===== config.mk =====
export PLATFORM = asap7
export DESIGN_NAME = pipe_ctrl_unit
export DESIGN_NICKNAME = d
export VERILOG_FILES = /design/src/rtl/pipe_ctrl_pkg.sv /design/src/rtl/pipe_ctrl_unit_decode.sv /design/src/rtl/pipe_ctrl_unit.sv
export SDC_FILE = /design/constraint.sdc
export NUM_CORES = 1
export LEC_CHECK = 0
export ABC_AREA = 1
export BUFFER_PORTS_ARGS = -buffer_cell BUFx2_ASAP7_75t_R
export CORE_MARGIN = 1
export CORE_UTILIZATION = 31
export CORNER = BC
export DETAILED_ROUTE_END_ITERATION = 16
export PLACE_DENSITY = 0.68
export SETUP_SLACK_MARGIN = 50.0
export SKIP_LAST_GASP = 1
export SLEW_MARGIN = 30
export SYNTH_ARGS = -nofsm -noshare
export SYNTH_HDL_FRONTEND = slang
export SYNTH_SLANG_ARGS = --single-unit

===== constraint.sdc =====
# times in ps, capacitances in fF
create_clock -name Clk -period 370 [get_ports Clk]
set_input_delay 55.5 -clock Clk [delete_from_list [all_inputs] [get_ports Clk]]
set_output_delay 55.5 -clock Clk [all_outputs]
set_load 1 [all_outputs]

===== src/rtl/pipe_ctrl_pkg.sv =====
// Shared encodings for the MIPS pipeline control unit: opcodes, functs, ALU codes,
// selector enums, the ID/EX control word and its bubble value.
package pipe_ctrl_pkg;

    localparam int CTRL_AC_W = 5;

    localparam logic [5:0] OP_RTYPE  = 6'h00;
    localparam logic [5:0] OP_REGIMM = 6'h01;
    localparam logic [5:0] OP_J      = 6'h02;
    localparam logic [5:0] OP_JAL    = 6'h03;
    localparam logic [5:0] OP_BEQ    = 6'h04;
    localparam logic [5:0] OP_BNE    = 6'h05;
    localparam logic [5:0] OP_BLEZ   = 6'h06;
    localparam logic [5:0] OP_BGTZ   = 6'h07;
    localparam logic [5:0] OP_ADDI   = 6'h08;
    localparam logic [5:0] OP_SLTI   = 6'h0a;
    localparam logic [5:0] OP_ANDI   = 6'h0c;
    localparam logic [5:0] OP_ORI    = 6'h0d;
    localparam logic [5:0] OP_XORI   = 6'h0e;
    localparam logic [5:0] OP_MUL    = 6'h1c;
    localparam logic [5:0] OP_LB     = 6'h20;
    localparam logic [5:0] OP_LH     = 6'h21;
    localparam logic [5:0] OP_LW     = 6'h23;
    localparam logic [5:0] OP_SB     = 6'h28;
    localparam logic [5:0] OP_SH     = 6'h29;
    localparam logic [5:0] OP_SW     = 6'h2b;

    localparam logic [5:0] FN_SLL = 6'h00;
    localparam logic [5:0] FN_SRL = 6'h02;
    localparam logic [5:0] FN_JR  = 6'h08;
    localparam logic [5:0] FN_ADD = 6'h20;
    localparam logic [5:0] FN_SUB = 6'h22;
    localparam logic [5:0] FN_AND = 6'h24;
    localparam logic [5:0] FN_OR  = 6'h25;
    localparam logic [5:0] FN_XOR = 6'h26;
    localparam logic [5:0] FN_NOR = 6'h27;
    localparam logic [5:0] FN_SLT = 6'h2a;

    localparam logic [CTRL_AC_W-1:0] AC_AND = 5'd0;
    localparam logic [CTRL_AC_W-1:0] AC_ADD = 5'd1;
    localparam logic [CTRL_AC_W-1:0] AC_SUB = 5'd2;
    localparam logic [CTRL_AC_W-1:0] AC_MUL = 5'd3;
    localparam logic [CTRL_AC_W-1:0] AC_OR  = 5'd4;
    localparam logic [CTRL_AC_W-1:0] AC_NOR = 5'd5;
    localparam logic [CTRL_AC_W-1:0] AC_XOR = 5'd6;
    localparam logic [CTRL_AC_W-1:0] AC_SLL = 5'd7;
    localparam logic [CTRL_AC_W-1:0] AC_SRL = 5'd8;
    localparam logic [CTRL_AC_W-1:0] AC_SLT = 5'd9;
    localparam logic [CTRL_AC_W-1:0] AC_J   = 5'd16;

    typedef enum logic [1:0] {SRC_REG = 2'd0, SRC_IMM = 2'd1, SRC_SHAMT = 2'd2} alu_src_e;
    typedef enum logic [1:0] {JR_REG = 2'd0, JR_JUMP = 2'd1, JR_SEQ = 2'd2} jr_sel_e;
    typedef enum logic [1:0] {SZ_WORD = 2'd0, SZ_HALF = 2'd1, SZ_BYTE = 2'd2} mem_sz_e;
    typedef enum logic {ST_RUN = 1'b0, ST_MUL_BUSY = 1'b1} state_e;

    typedef struct packed {
        logic                 reg_dst;
        logic                 branch;
        logic                 mem_read;
        logic                 mem_to_reg;
        logic                 mem_write;
        logic                 reg_write;
        logic                 shift;
        logic                 jal;
        alu_src_e             alu_src;
        logic [CTRL_AC_W-1:0] ac;
        jr_sel_e              jr_sel;
        mem_sz_e              ld_sz;
        mem_sz_e              st_sz;
    } ctrl_t;

    localparam ctrl_t BUBBLE = '{reg_dst: 1'b0, branch: 1'b0, mem_read: 1'b0,
                                 mem_to_reg: 1'b0, mem_write: 1'b0, reg_write: 1'b0,
                                 shift: 1'b0, jal: 1'b0, alu_src: SRC_REG, ac: 5'd0,
                                 jr_sel: JR_SEQ, ld_sz: SZ_WORD, st_sz: SZ_WORD};

endpackage


===== src/rtl/pipe_ctrl_unit_decode.sv =====
// Combinational main decoder: opcode/funct to ID/EX control word, plus whether the
// instruction sources Rt (needed for load-use detection).
module ctrl_decode
    import pipe_ctrl_pkg::*;
(
    input  logic [5:0] opcode,
    input  logic [5:0] funct,
    input  logic [4:0] rt,
    output ctrl_t      ctrl,
    output logic       reads_rt
);

    // Decode table; anything unrecognised stays a bubble
    always_comb begin
        ctrl     = BUBBLE;
        reads_rt = 1'b0;
        case (opcode)
            OP_RTYPE: begin
                reads_rt       = 1'b1;
                ctrl.reg_dst   = 1'b1;
                ctrl.reg_write = 1'b1;
                ctrl.mem_to_reg = 1'b1;
                case (funct)
                    FN_ADD: ctrl.ac = AC_ADD;
                    FN_SUB: ctrl.ac = AC_SUB;
                    FN_AND: ctrl.ac = AC_AND;
                    FN_OR:  ctrl.ac = AC_OR;
                    FN_NOR: ctrl.ac = AC_NOR;
                    FN_XOR: ctrl.ac = AC_XOR;
                    FN_SLT: ctrl.ac = AC_SLT;
                    FN_SRL: begin
                        ctrl.shift   = 1'b1;
                        ctrl.alu_src = SRC_SHAMT;
                        ctrl.ac      = AC_SRL;
                    end
                    // sll $0,$0,0 is the canonical NOP
                    FN_SLL: begin
                        if (rt == 5'd0) begin
                            ctrl     = BUBBLE;
                            reads_rt = 1'b0;
                        end else begin
                            ctrl.shift   = 1'b1;
                            ctrl.alu_src = SRC_SHAMT;
                            ctrl.ac      = AC_SLL;
                        end
                    end
                    FN_JR: begin
                        ctrl        = BUBBLE;
                        ctrl.jr_sel = JR_REG;
                        ctrl.ac     = AC_J;
                        reads_rt    = 1'b0;
                    end
                    default: begin
                        ctrl     = BUBBLE;
                        reads_rt = 1'b0;
                    end
                endcase
            end
            OP_ADDI, OP_SLTI, OP_ANDI, OP_ORI, OP_XORI: begin
                ctrl.alu_src    = SRC_IMM;
                ctrl.reg_write  = 1'b1;
                ctrl.mem_to_reg = 1'b1;
                case (opcode)
                    OP_SLTI: ctrl.ac = AC_SLT;
                    OP_ANDI: ctrl.ac = AC_AND;
                    OP_ORI:  ctrl.ac = AC_OR;
                    OP_XORI: ctrl.ac = AC_XOR;
                    default: ctrl.ac = AC_ADD;
                endcase
            end
            OP_LB, OP_LH, OP_LW: begin
                ctrl.alu_src   = SRC_IMM;
                ctrl.ac        = AC_ADD;
                ctrl.mem_read  = 1'b1;
                ctrl.reg_write = 1'b1;
                ctrl.ld_sz     = (opcode == OP_LB) ? SZ_BYTE :
                                 (opcode == OP_LH) ? SZ_HALF : SZ_WORD;
            end
            OP_SB, OP_SH, OP_SW: begin
                reads_rt       = 1'b1;
                ctrl.alu_src   = SRC_IMM;
                ctrl.ac        = AC_ADD;
                ctrl.mem_write = 1'b1;
                ctrl.st_sz     = (opcode == OP_SB) ? SZ_BYTE :
                                 (opcode == OP_SH) ? SZ_HALF : SZ_WORD;
            end
            OP_J, OP_JAL: begin
                ctrl.jr_sel    = JR_JUMP;
                ctrl.ac        = AC_J;
                ctrl.jal       = (opcode == OP_JAL);
                ctrl.reg_write = (opcode == OP_JAL);
            end
            OP_BEQ, OP_BNE: begin
                reads_rt    = 1'b1;
                ctrl.branch = 1'b1;
                ctrl.ac     = AC_SUB;
            end
            OP_BLEZ, OP_BGTZ: begin
                ctrl.branch = 1'b1;
                ctrl.ac     = AC_SUB;
            end
            // REGIMM with rt==0 is bltz; other REGIMM forms are unsupported
            OP_REGIMM: begin
                if (rt == 5'd0) begin
                    ctrl.branch = 1'b1;
                    ctrl.ac     = AC_SUB;
                end else begin
                    ctrl = BUBBLE;
                end
            end
            OP_MUL: begin
                reads_rt        = 1'b1;
                ctrl.reg_dst    = 1'b1;
                ctrl.reg_write  = 1'b1;
                ctrl.mem_to_reg = 1'b1;
                ctrl.ac         = AC_MUL;
            end
            default: begin
                ctrl     = BUBBLE;
                reads_rt = 1'b0;
            end
        endcase
    end

endmodule


===== src/rtl/pipe_ctrl_unit.sv =====
// Registered decode plus stall/flush sequencer for the 5-stage MIPS pipeline.
// Define CTRL_PERF_EN to add saturating stall/flush performance counters.
module pipe_ctrl_unit
    import pipe_ctrl_pkg::*;
#(
    parameter int AC_W    = 5,
    parameter int MUL_LAT = 3,
    parameter int CNT_W   = 16
) (
    input  logic            Clk,
    input  logic            Rst_n,
    input  logic [5:0]      Opcode,
    input  logic [5:0]      Funct,
    input  logic [4:0]      Rs,
    input  logic [4:0]      Rt,
    input  logic            IdExMemRead,
    input  logic [4:0]      IdExRt,
    input  logic            MemRedirect,
    output logic            RegDst,
    output logic            Branch,
    output logic            MemRead,
    output logic            MemToReg,
    output logic            MemWrite,
    output logic            RegWrite,
    output logic            Shift,
    output logic            Jal,
    output logic [1:0]      AluSrc,
    output logic [AC_W-1:0] Ac,
    output logic [1:0]      JrSel,
    output logic [1:0]      LdSz,
    output logic [1:0]      StSz,
    output logic            PcWrite,
    output logic            IfIdWrite,
    output logic            IdExHold,
    output logic            FlushIfId,
    output logic            FlushExMem,
    output logic [CNT_W-1:0] StallCnt,
    output logic [CNT_W-1:0] FlushCnt
);

    localparam int MCNT_W = (MUL_LAT > 2) ? $clog2(MUL_LAT - 1) : 1;

    state_e            state_r, state_s;
    logic [MCNT_W-1:0] mcnt_r, mcnt_s;
    ctrl_t             ctrl_r, ctrl_s;
    ctrl_t             dec_ctrl_s;
    logic              dec_reads_rt_s;
    logic              load_use_s;

    ctrl_decode u_decode (
        .opcode   (Opcode),
        .funct    (Funct),
        .rt       (Rt),
        .ctrl     (dec_ctrl_s),
        .reads_rt (dec_reads_rt_s)
    );

    assign load_use_s = (state_r == ST_RUN) && IdExMemRead && (IdExRt != 5'd0) &&
                        ((IdExRt == Rs) || ((IdExRt == Rt) && dec_reads_rt_s));

    // Priority: reset, MEM redirect, MUL hold, load-use stall, normal decode
    always_comb begin
        state_s    = state_r;
        mcnt_s     = mcnt_r;
        ctrl_s     = ctrl_r;
        PcWrite    = 1'b1;
        IfIdWrite  = 1'b1;
        IdExHold   = 1'b0;
        FlushIfId  = 1'b0;
        FlushExMem = 1'b0;
        if (!Rst_n) begin
            PcWrite    = 1'b0;
            IfIdWrite  = 1'b0;
            FlushIfId  = 1'b1;
            FlushExMem = 1'b1;
            ctrl_s     = BUBBLE;
            state_s    = ST_RUN;
            mcnt_s     = {MCNT_W{1'b0}};
        end else if (MemRedirect) begin
            // the held mul is younger than the redirecting branch, so it dies too
            FlushIfId  = 1'b1;
            FlushExMem = 1'b1;
            ctrl_s     = BUBBLE;
            state_s    = ST_RUN;
            mcnt_s     = {MCNT_W{1'b0}};
        end else begin
            case (state_r)
                ST_MUL_BUSY: begin
                    PcWrite    = 1'b0;
                    IfIdWrite  = 1'b0;
                    IdExHold   = 1'b1;
                    FlushExMem = 1'b1;
                    if (mcnt_r == {MCNT_W{1'b0}}) begin
                        state_s = ST_RUN;
                    end else begin
                        mcnt_s = mcnt_r - 1'b1;
                    end
                end
                ST_RUN: begin
                    if (load_use_s) begin
                        PcWrite   = 1'b0;
                        IfIdWrite = 1'b0;
                        ctrl_s    = BUBBLE;
                    end else begin
                        ctrl_s = dec_ctrl_s;
                        if ((dec_ctrl_s.ac == AC_MUL) && (MUL_LAT > 1)) begin
                            state_s = ST_MUL_BUSY;
                            mcnt_s  = MCNT_W'(MUL_LAT - 2);
                        end else begin
                            state_s = ST_RUN;
                        end
                    end
                end
                default: begin
                    state_s = ST_RUN;
                    ctrl_s  = BUBBLE;
                end
            endcase
        end
    end

    // State, MUL countdown and ID/EX control register
    always_ff @(posedge Clk) begin
        if (!Rst_n) begin
            state_r <= ST_RUN;
            mcnt_r  <= {MCNT_W{1'b0}};
            ctrl_r  <= BUBBLE;
        end else begin
            state_r <= state_s;
            mcnt_r  <= mcnt_s;
            ctrl_r  <= ctrl_s;
        end
    end

    assign RegDst   = ctrl_r.reg_dst;
    assign Branch   = ctrl_r.branch;
    assign MemRead  = ctrl_r.mem_read;
    assign MemToReg = ctrl_r.mem_to_reg;
    assign MemWrite = ctrl_r.mem_write;
    assign RegWrite = ctrl_r.reg_write;
    assign Shift    = ctrl_r.shift;
    assign Jal      = ctrl_r.jal;
    assign AluSrc   = ctrl_r.alu_src;
    assign Ac       = AC_W'(ctrl_r.ac);
    assign JrSel    = ctrl_r.jr_sel;
    assign LdSz     = ctrl_r.ld_sz;
    assign StSz     = ctrl_r.st_sz;

`ifdef CTRL_PERF_EN
    logic [CNT_W-1:0] stall_cnt_r;
    logic [CNT_W-1:0] flush_cnt_r;

    // Saturating stall and redirect counters
    always_ff @(posedge Clk) begin
        if (!Rst_n) begin
            stall_cnt_r <= {CNT_W{1'b0}};
            flush_cnt_r <= {CNT_W{1'b0}};
        end else begin
            if (!PcWrite && (stall_cnt_r != {CNT_W{1'b1}})) begin
                stall_cnt_r <= stall_cnt_r + 1'b1;
            end
            if (MemRedirect && (flush_cnt_r != {CNT_W{1'b1}})) begin
                flush_cnt_r <= flush_cnt_r + 1'b1;
            end
        end
    end

    assign StallCnt = stall_cnt_r;
    assign FlushCnt = flush_cnt_r;
`else
    assign StallCnt = {CNT_W{1'b0}};
    assign FlushCnt = {CNT_W{1'b0}};
`endif

endmodule

==> results of run 1 <==
kinds of logic (layout without fill, tap and decap cells):
family          after synthesis  count (layout)  synth area share
simple gates                 75              75             0.288
compound gates               39              39             0.197
flops                        22              22             0.251
buf+inv                      84             105             0.199
other cells                   1              32           0.00171
xor+xnor                     10              10            0.0628
sequential cells by signal, summed over array words and instances (netlist names):
register / cells
Shift: 1
StSz: 2
AluSrc: 1
MemRead: 1
RegWrite: 1
JrSel: 2
mcnt_r: 1
LdSz: 2
Branch: 1
MemWrite: 1
MemToReg: 1
RegDst: 1
state_r: 1
Ac: 5
Jal: 1
final timing paths:
| kind | cells past startpoint | slack [ps] | to |
|---|---|---|---|
| max | 10 | 95 | IfIdWrite |
| min | 1 | 37 | LdSz[1] |
| max reg2reg | 4 | 182 | JrSel[1] |
| min reg2reg | 1 | 37 | LdSz[1] |
layer usage:
layer	up-vias	global-route usage	wire length, µm
M1	775	-	-
M2	858	0.110	193
M3	129	0.0803	188
M4	45	0.0322	65
M5	0	0.0225	39
M6	0	0	0
M7	-	0	0
where the power goes:
group	switching, mW	internal, mW	leakage (nW)
sequential	0.000597	0.0902	3.59
combinational	0.0270	0.0204	13.9
clock	0.0295	0.0127	0.179
Yosys cell counts, types with 3 or more instances:
cell type	n	share of area
BUFx2	36	0.10
INVx2	5	0.011
OAI21x1	6	0.027
AND3x1	12	0.041
NAND3x1	3	0.019
XNOR2x2	7	0.044
AND2x2	4	0.014
NOR2x1	16	0.055
XOR2x2	3	0.019
INVx1	39	0.067
AOI21x1	5	0.023
OAI22x1	19	0.11
DFFHQNx1	22	0.25
OA21x2	4	0.016
NAND2x1	24	0.082
NOR2x2	3	0.017
final cells by class:
class                   instances  area (µm²)  area share
multi-input cells             124        14.0       0.464
tie cells                      32        1.40      0.0464
flip-flops and latches         22        6.42       0.212
repair buffers                 56        4.08       0.135
clock buffers                   3       0.219     0.00724
well taps                      66        1.92      0.0637
clock inverters                 1      0.0729     0.00241
inverters                      45        2.08      0.0690
metrics by stage:
| step | util | power, mW | hold WS [ps] | std cells | area (µm²) |
|---|---|---|---|---|---|
| global route | 0.376 | 0.186 | 37.4 | 349 | 30.2 |
| detailed placement | 0.372 | 0.142 | 35.8 | 345 | 29.9 |
| finish | 0.376 | 0.180 | 36.9 | 349 | 30.2 |
| floorplan | - | 0.135 | 34.9 | 262 | 26.9 |
| CTS | 0.376 | 0.181 | 37.1 | 349 | 30.2 |
| global placement | 0.372 | 0.142 | 35.9 | 345 | 29.9 |
==> key figures, run 1 <==
GRT
  • Gr usage total: 0.0492
  • Vias in the first global route: 1904
  • Largest net degree at the start of global routing: 22
  • Remaining global-route overflow: 0
  • First-pass GRT wire length: 798 µm

Final layout
  • Antenna cells: 0
  • Nets: 315
  • Filler instances: 440
  • Most common cell after layout, fill and taps aside: BUFx2
  • Most frequent cells in the layout: 59 x BUFx2, 39 x INVx1, 32 x TIELOx1, 24 x NAND2x1, 22 x DFFHQNx1
  • Area delta synth->final: 18.2%
  • Layout cell share with drive strength beyond 1: 0.336

Flow run
  • Max-cap violation count: 0

Clocking
  • Clk Latency, worst-skew pair: 36 ps
  • Hold bufs inserted after CTS: 0
  • Post-CTS setup buffers: 0
  • TritonCTS Sinks: 22
  • Clk root buf: BUFx2
  • Max Buffers Root-to-Sink: 2
  • # resized after CTS: 0
  • CTS tree: built
  • H-tree levels: 1
  • Worst-path clk slew: 28 ps
  • Total CTS buffers: 3

Critical path
  • CP Cell Sequence: BUFx2 -> NOR2x2 -> INVx1 -> OR4x2 -> AND3x1 -> AOI21x1 -> OAI21x1 -> NAND2x1 -> AOI21x1 -> BUFx2
  • Max incr delay on CP: 38 ps
  • Crit start category: primary input
  • Worst Path Buf+Inv: 3
  • Crit-path slowest cell: OR4x2
  • CP Data Arrival Time: 219 ps
  • R2R Path Start: state_r
  • Crit path launch: Opcode[1]
  • Worst Path Class, Setup: primary input to output pin
  • CP required: 315 ps
  • Worst path top cell family by delay: simple AND/OR/NAND/NOR gates
  • Crit path max fanout: 6
  • Endpoint class of the critical path: output pin

STA
  • Maximum clock frequency: 3640 MHz
  • Pins Over Slew Limit: 0
  • Final Hold Viols: 0
  • Slew @ Worst Pin: 92.3 ps
  • # setup viols final: 0
  • Slew Limit Headroom: 0.712
  • RSZ-0062 raised after global routing: false
  • PnR worst setup slack: 95.5 ps
  • Clk_skew: 2.75 ps
  • Final period util: 0.742
  • Post-Route Setup TNS: 0 ps
  • Minimum clock period: 275 ps

Floorplanning
  • Initial core utilization: 0.318
  • Die height: 11.1 µm
  • Site Rows: 33
  • I/O pin cnt: 89
  • Core Footprint: 80.4 µm²
  • Die X: 11.1 µm
  • Die ar.: 123 µm²

Yosys
  • Synthesis warning total: 1
  • Syn_area_per_cell: 0.111 µm²
  • Register bit total from synthesis: 22
  • Synth Cell Area: 25.5 µm²
  • Distinct cells, synth: 34
  • Sequential share of the synthesized area: 0.251
  • Post-synth ARST share: 0
  • Top_reg_cell synth: DFFHQNx1
  • Cells after Synth: 231

Drt
  • DRT iter0 DRCs: 23
  • Routed WL: 486 µm
  • DR WL/cell: 1.39 µm
  • Vias/cell: 5.18
  • Residual DRC: 0
  • Via count: 1807
  • Antenna viol nets, final: 0
  • Drt pass-1 iters: 2

Status
  • Status: finished clean

Placed design
  • Port bufs: 56
  • HPWL after DPL: 430 µm
  • GPL Wtd Cong: 0.543
  • Post-Place Setup Slack: 95.1 ps

Pwr
  • Leak: 17.7 nW
  • PD cells: 5970 mW/mm²
  • Max VDD drop: 1800 µV

Min path
  • Min-Delay Startpoint: LdSz[1]
  • Worst hold-check path type: register to register
Note: power is estimated with default switching activity, not from simulation.
==> inputs of run 2 (changes only) <==
--- a/config.mk
+++ b/config.mk
@@ -11,7 +11,7 @@
 export CORE_UTILIZATION = 31
 export CORNER = BC
 export DETAILED_ROUTE_END_ITERATION = 16
-export PLACE_DENSITY = 0.68
+export PLACE_DENSITY = 0.7
 export SETUP_SLACK_MARGIN = 50.0
 export SKIP_LAST_GASP = 1
 export SLEW_MARGIN = 30
==> constraint.sdc (replaced) <==
# times in ps, capacitances in fF
create_clock -name Clk -period 242 [get_ports Clk]
set_input_delay 36.3 -clock Clk [delete_from_list [all_inputs] [get_ports Clk]]
set_output_delay 36.3 -clock Clk [all_outputs]
set_load 1 [all_outputs]
==> key figures, run 2 (synthesized netlist as in run 1, its figures left out) <==
Status
  • Status: finished clean

STA
  • Final period util: 0.856
  • Slew Limit Headroom: 0.736 (+0.0243)
  • Pins Over Slew Limit: 0 (unchanged)
  • Clk_skew: 2.81 ps (+0.0616 ps)
  • Minimum clock period: 207 ps
  • Post-Route Setup TNS: 0 ps (unchanged)
  • PnR worst setup slack: 34.7 ps (-60.7 ps)
  • RSZ-0062 raised after global routing: true
  • Slew @ Worst Pin: 84.5 ps (-7.78 ps)
  • # setup viols final: 0 (unchanged)
  • Maximum clock frequency: 4820 MHz
  • Final Hold Viols: 0 (unchanged)

Pwr
  • Overall Power: 293 µW (+63%)
  • Max VDD drop: 2810 µV (+56%)
  • PD cells: 8780 mW/mm² (+47%)
  • Leak: 21.5 nW (+21%)

Clocking
  • Hold bufs inserted after CTS: 0 (unchanged)
  • Clk Latency, worst-skew pair: 36 ps (about the same)
  • TritonCTS Sinks: 22 (unchanged)
  • Clk root buf: BUFx2
  • Total CTS buffers: 3 (unchanged)
  • Worst-path clk slew: 30 ps (about the same)
  • Max Buffers Root-to-Sink: 2 (unchanged)
  • CTS tree: built
  • H-tree levels: 1 (unchanged)

GRT
  • Largest net degree at the start of global routing: 19 (-14%)
  • Vias in the first global route: 1945 (+2.2%)
  • Remaining global-route overflow: 0 (unchanged)
  • Gr usage total: 0.0531 (+0.00391)
  • First-pass GRT wire length: 861 µm (+7.9%)

Flow run
  • Max-cap violation count: 0 (unchanged)

Final layout
  • Most common cell after layout, fill and taps aside: BUFx2
  • Most frequent cells in the layout: 47 x BUFx2, 34 x INVx1, 32 x TIELOx1, 21 x DFFHQNx1, 20 x NAND2x1
  • Nets: 330 (+4.8%)
  • Antenna cells: 0 (unchanged)
  • Max FFs per register: 5 (unchanged)
  • Final cell count without fillers: 364 (+4.3%)
  • Layout cell share with drive strength beyond 1: 0.426 (+0.0905)
  • Area delta synth->final: 30.9%

Floorplanning
  • Initial core utilization: 0.318 (unchanged)
  • Die X: 11.1 µm (unchanged)
  • I/O pin cnt: 89 (unchanged)
  • Site Rows: 33 (unchanged)
  • Die height: 11.1 µm (unchanged)
  • Core Footprint: 80.4 µm² (unchanged)
  • Die ar.: 123 µm² (unchanged)

Drt
  • DRT M2 WL: 202 µm (+4.7%)
  • Residual DRC: 0 (unchanged)
  • Routed WL: 535 µm (+10%)
  • DRT iter0 DRCs: 24 (+4.3%)
  • DR WL/cell: 1.47 µm (+5.5%)
  • M4 wire len: 67 µm (+3.1%)
  • Vias/cell: 5.33 (+2.9%)
  • Drt pass-1 iters: 2 (unchanged)
  • Via count: 1939 (+7.3%)
  • Antenna viol nets, final: 0 (unchanged)
  • M3 WL: 221 µm (+18%)

Critical path
  • CP required: 206 ps (-109 ps)
  • CP Data Arrival Time: 171 ps (-48 ps)
  • Crit path max fanout: 3 (-3)
  • Worst Path Class, Setup: primary input to output pin
  • Endpoint class of the critical path: output pin
  • Crit start category: primary input

Min path
  • Worst hold-check path type: primary input to register

Placed design
  • HPWL after DPL: 438 µm (+1.8%)
  • GPL Wtd Cong: 0.531 (-2.2%)
  • Port bufs: 56 (unchanged)
  • Post-Place Setup Slack: 5.38 ps (-89.7 ps)
  • Placed cells: 347 (+0.58%)
run 2: cell types whose count changed in the layout (fill, tap and decap cells not counted), sizes merged:
cell  previous run  this run
BUF             59        74
run 2: repair_timing:
action | CTS | global route
endpoints found under the setup margin | 16 | 3
setup buffers | 10 | 3
pin swaps | 19 | 4
resized for setup | 41 | 6
hold endpoints to repair | 0 | 0
run 2: layout make-up:
cell class                      instances  area, µm²
Tap cell                               66       1.92
Fill cell                             437       46.9
Clock buffer                            3      0.219
Tie cell                               32       1.40
Sequential cell                        22       6.43
Clock inverter                          1     0.0729
Timing Repair Buffer                   71       6.33
Multi-Input combinational cell        124       14.8
Inverter                               45       2.25
run 2: path summary, 6_finish.rpt:
| kind | end | cells past startpoint | slack [ps] | start |
|---|---|---|---|---|
| worst max-delay path | PcWrite | 12 | 35 | Funct[0] |
| worst min-delay path | state_r | 3 | 18 | MemRedirect |
| worst max register to register | Ac[2] | 4 | 77 | state_r |
| worst min register to register | LdSz[0] | 1 | 37 | LdSz[0] |
run 2: routing by layer:
metal / global-route usage / part of all wire
M2: 0.117 / 0.38
M3: 0.0896 / 0.41
M4: 0.0312 / 0.13
M5: 0.0259 / 0.080
M6: 0 / 0
M7: 0 / 0
run 2: power breakdown:
part           internal (mW)  switching [mW]
clock                 0.0194          0.0465
sequential             0.138        0.000879
combinational         0.0424          0.0463
run 2: metrics by stage:
step	util	hold WS [ps]	cell area, µm²
after floorplan	-	34.9	27.2
after CTS	0.409	18.0	32.8
after global placement	0.378	35.9	30.4
after global routing	0.416	17.8	33.4
after detailed placement	0.378	35.9	30.4
final	0.416	18.3	33.4
run 2: worst max-delay path: stages:
cell     delay [ps]
BUFx12f          10
INVx5             4
NAND2x2          11
NOR3x1           16
NOR2x1           12
NAND2x1           9
OAI21x1          12
AOI21x1          10
OAI21x1          13
NAND2x1           9
AOI21x1          11
BUFx3            15
==> inputs of run 3 (changes only) <==
--- a/config.mk
+++ b/config.mk
@@ -7,6 +7,7 @@
 export LEC_CHECK = 0
 export ABC_AREA = 1
 export BUFFER_PORTS_ARGS = -buffer_cell BUFx2_ASAP7_75t_R
+export CORE_ASPECT_RATIO = 1.5
 export CORE_MARGIN = 1
 export CORE_UTILIZATION = 31
 export CORNER = BC
==> key figures, run 3 (synthesized netlist as in run 1, its figures left out) <==
Status
  • Status: finished clean

Drt
  • Routed WL: 535 µm (unchanged)
  • Vias/cell: 5.01 (-6.0%)
  • DRT iter0 DRCs: 34 (+42%)
  • DR WL/cell: 1.41 µm (-4.0%)
  • Via count: 1898 (-2.1%)
  • Residual DRC: 0 (unchanged)
  • M3 WL: 264 µm (+19%)
  • Drt pass-1 iters: 2 (unchanged)
  • Antenna viol nets, final: 0 (unchanged)
  • M4 wire len: 76 µm (+13%)
  • DRT M2 WL: 170 µm (-16%)

Clocking
  • Total CTS buffers: 3 (unchanged)
  • TritonCTS Sinks: 22 (unchanged)
  • Hold bufs inserted after CTS: 0 (unchanged)
  • H-tree levels: 1 (unchanged)
  • Clk root buf: BUFx4
  • Clk Latency, worst-skew pair: 39 ps (+3 ps)
  • Max Buffers Root-to-Sink: 2 (unchanged)
  • CTS tree: built
  • Worst-path clk slew: 18 ps (-12 ps)

STA
  • Final period util: 0.856 (about the same)
  • Slew @ Worst Pin: 84.0 ps (-0.513 ps)
  • Clk_skew: 1.61 ps (-1.20 ps)
  • # setup viols final: 0 (unchanged)
  • Post-Route Setup TNS: 0 ps (unchanged)
  • Slew Limit Headroom: 0.737 (+0.00160)
  • Minimum clock period: 207 ps (+0.0127 ps)
  • RSZ-0062 raised after global routing: true
  • Final Hold Viols: 0 (unchanged)
  • Maximum clock frequency: 4820 MHz (about the same)
  • Pins Over Slew Limit: 0 (unchanged)

Final layout
  • Layout cell share with drive strength beyond 1: 0.425 (-0.00143)
  • Nets: 331 (+0.30%)
  • Antenna cells: 0 (unchanged)
  • Area delta synth->final: 32.0%
  • Most common cell after layout, fill and taps aside: BUFx2
  • Most frequent cells in the layout: 44 x BUFx2, 35 x INVx1, 32 x TIELOx1, 21 x DFFHQNx1, 20 x NAND2x1
  • Max FFs per register: 5 (unchanged)
  • Post-route design area: 33.7 µm² (+0.87%)

GRT
  • Gr usage total: 0.0548 (+0.00167)
  • First-pass GRT wire length: 894 µm (+3.8%)
  • Largest net degree at the start of global routing: 22 (+3)
  • Vias in the first global route: 2044 (+5.1%)
  • Remaining global-route overflow: 0 (unchanged)

Flow run
  • Max-cap violation count: 0 (unchanged)

Placed design
  • Port bufs: 56 (unchanged)
  • Placed Area: 31.0 µm² (+1.9%)
  • HPWL after DPL: 463 µm (+5.7%)
  • GPL Wtd Cong: 0.556 (+4.8%)

Floorplanning
  • Site Rows: 40 (+21%)
  • I/O pin cnt: 89 (unchanged)
  • Die X: 9.41 µm (-15%)
  • Initial core utilization: 0.322 (+0.00415)
  • Die height: 13.1 µm (+18%)
  • Die ar.: 123 µm² (+0.61%)
  • Core Footprint: 79.3 µm² (-1.3%)

Pwr
  • PD cells: 8980 mW/mm² (+2.3%)
  • Overall Power: 303 µW (+3.2%)
  • Max VDD drop: 2190 µV (-22%)
  • Leak: 21.3 nW (-0.80%)

Critical path
  • Worst Path Class, Setup: primary input to output pin
  • Crit start category: primary input
  • CP required: 206 ps (about the same)
  • Crit path max fanout: 2 (-1)
  • Endpoint class of the critical path: output pin
  • CP Data Arrival Time: 171 ps (about the same)

Min path
  • Worst hold-check path type: primary input to register
[run 3: cell type report]
class | instances | area (µm²)
timing repair buffer | 72 | 6.24
clock inverter | 1 | 0.0729
sequential | 22 | 6.43
tap | 80 | 2.33
fill | 423 | 45.6
tie | 32 | 1.40
inverter | 45 | 2.23
clock buffer | 3 | 0.306
multi-input combinational | 124 | 14.7
[run 3: worst paths after layout]
| path | startpoint | end | slack (ps) | cells after the start |
|---|---|---|---|---|
| max reg2reg | state_r | StSz[1] | 78 | 4 |
| min reg2reg | StSz[0] | StSz[0] | 36 | 1 |
| max | Opcode[5] | PcWrite | 35 | 11 |
| min | Opcode[0] | Jal | 17 | 3 |
[run 3: critical path: stages]
cell	delay, ps
BUFx6f	11
INVx4	6
NOR2x2	8
AND3x4	22
NAND2x2	9
AND3x1	20
AOI21x1	10
OAI21x1	12
NAND2x1	9
AOI21x1	11
BUFx3	14
[run 3: what timing repair did]
item                       4_1_cts  5_1_grt
gates resized for setup         39        4
setup buffers                   12        0
setup endpoints to repair        4        3
pin swaps                       20        1
[run 3: power breakdown]
group          leakage [nW]  switching (mW)  total, mW  internal, mW
combinational          17.4          0.0463     0.0879        0.0416
clock                 0.277          0.0437     0.0758        0.0321
sequential             3.63        0.000871      0.139         0.138
total                  21.3          0.0909      0.303         0.212
[run 3: per-layer routing]
metal,vias up,part of all wire,global-route usage
M1,807,-,-
M5,0,0.043,0.0196
M3,119,0.49,0.116
M4,31,0.14,0.0314
M2,941,0.32,0.0995
M7,-,0,0
M6,0,0,0
[run 3: metrics by stage]
step,setup WS [ps],hold slack [ps],utilization,instances
floorplan,35.9,34.9,-,262
global route,26.8,16.5,0.425,379
CTS,34.5,16.8,0.424,379
detailed placement,6.51,35.8,0.390,363
finish,34.7,16.9,0.425,379
global placement,9.06,35.7,0.390,363
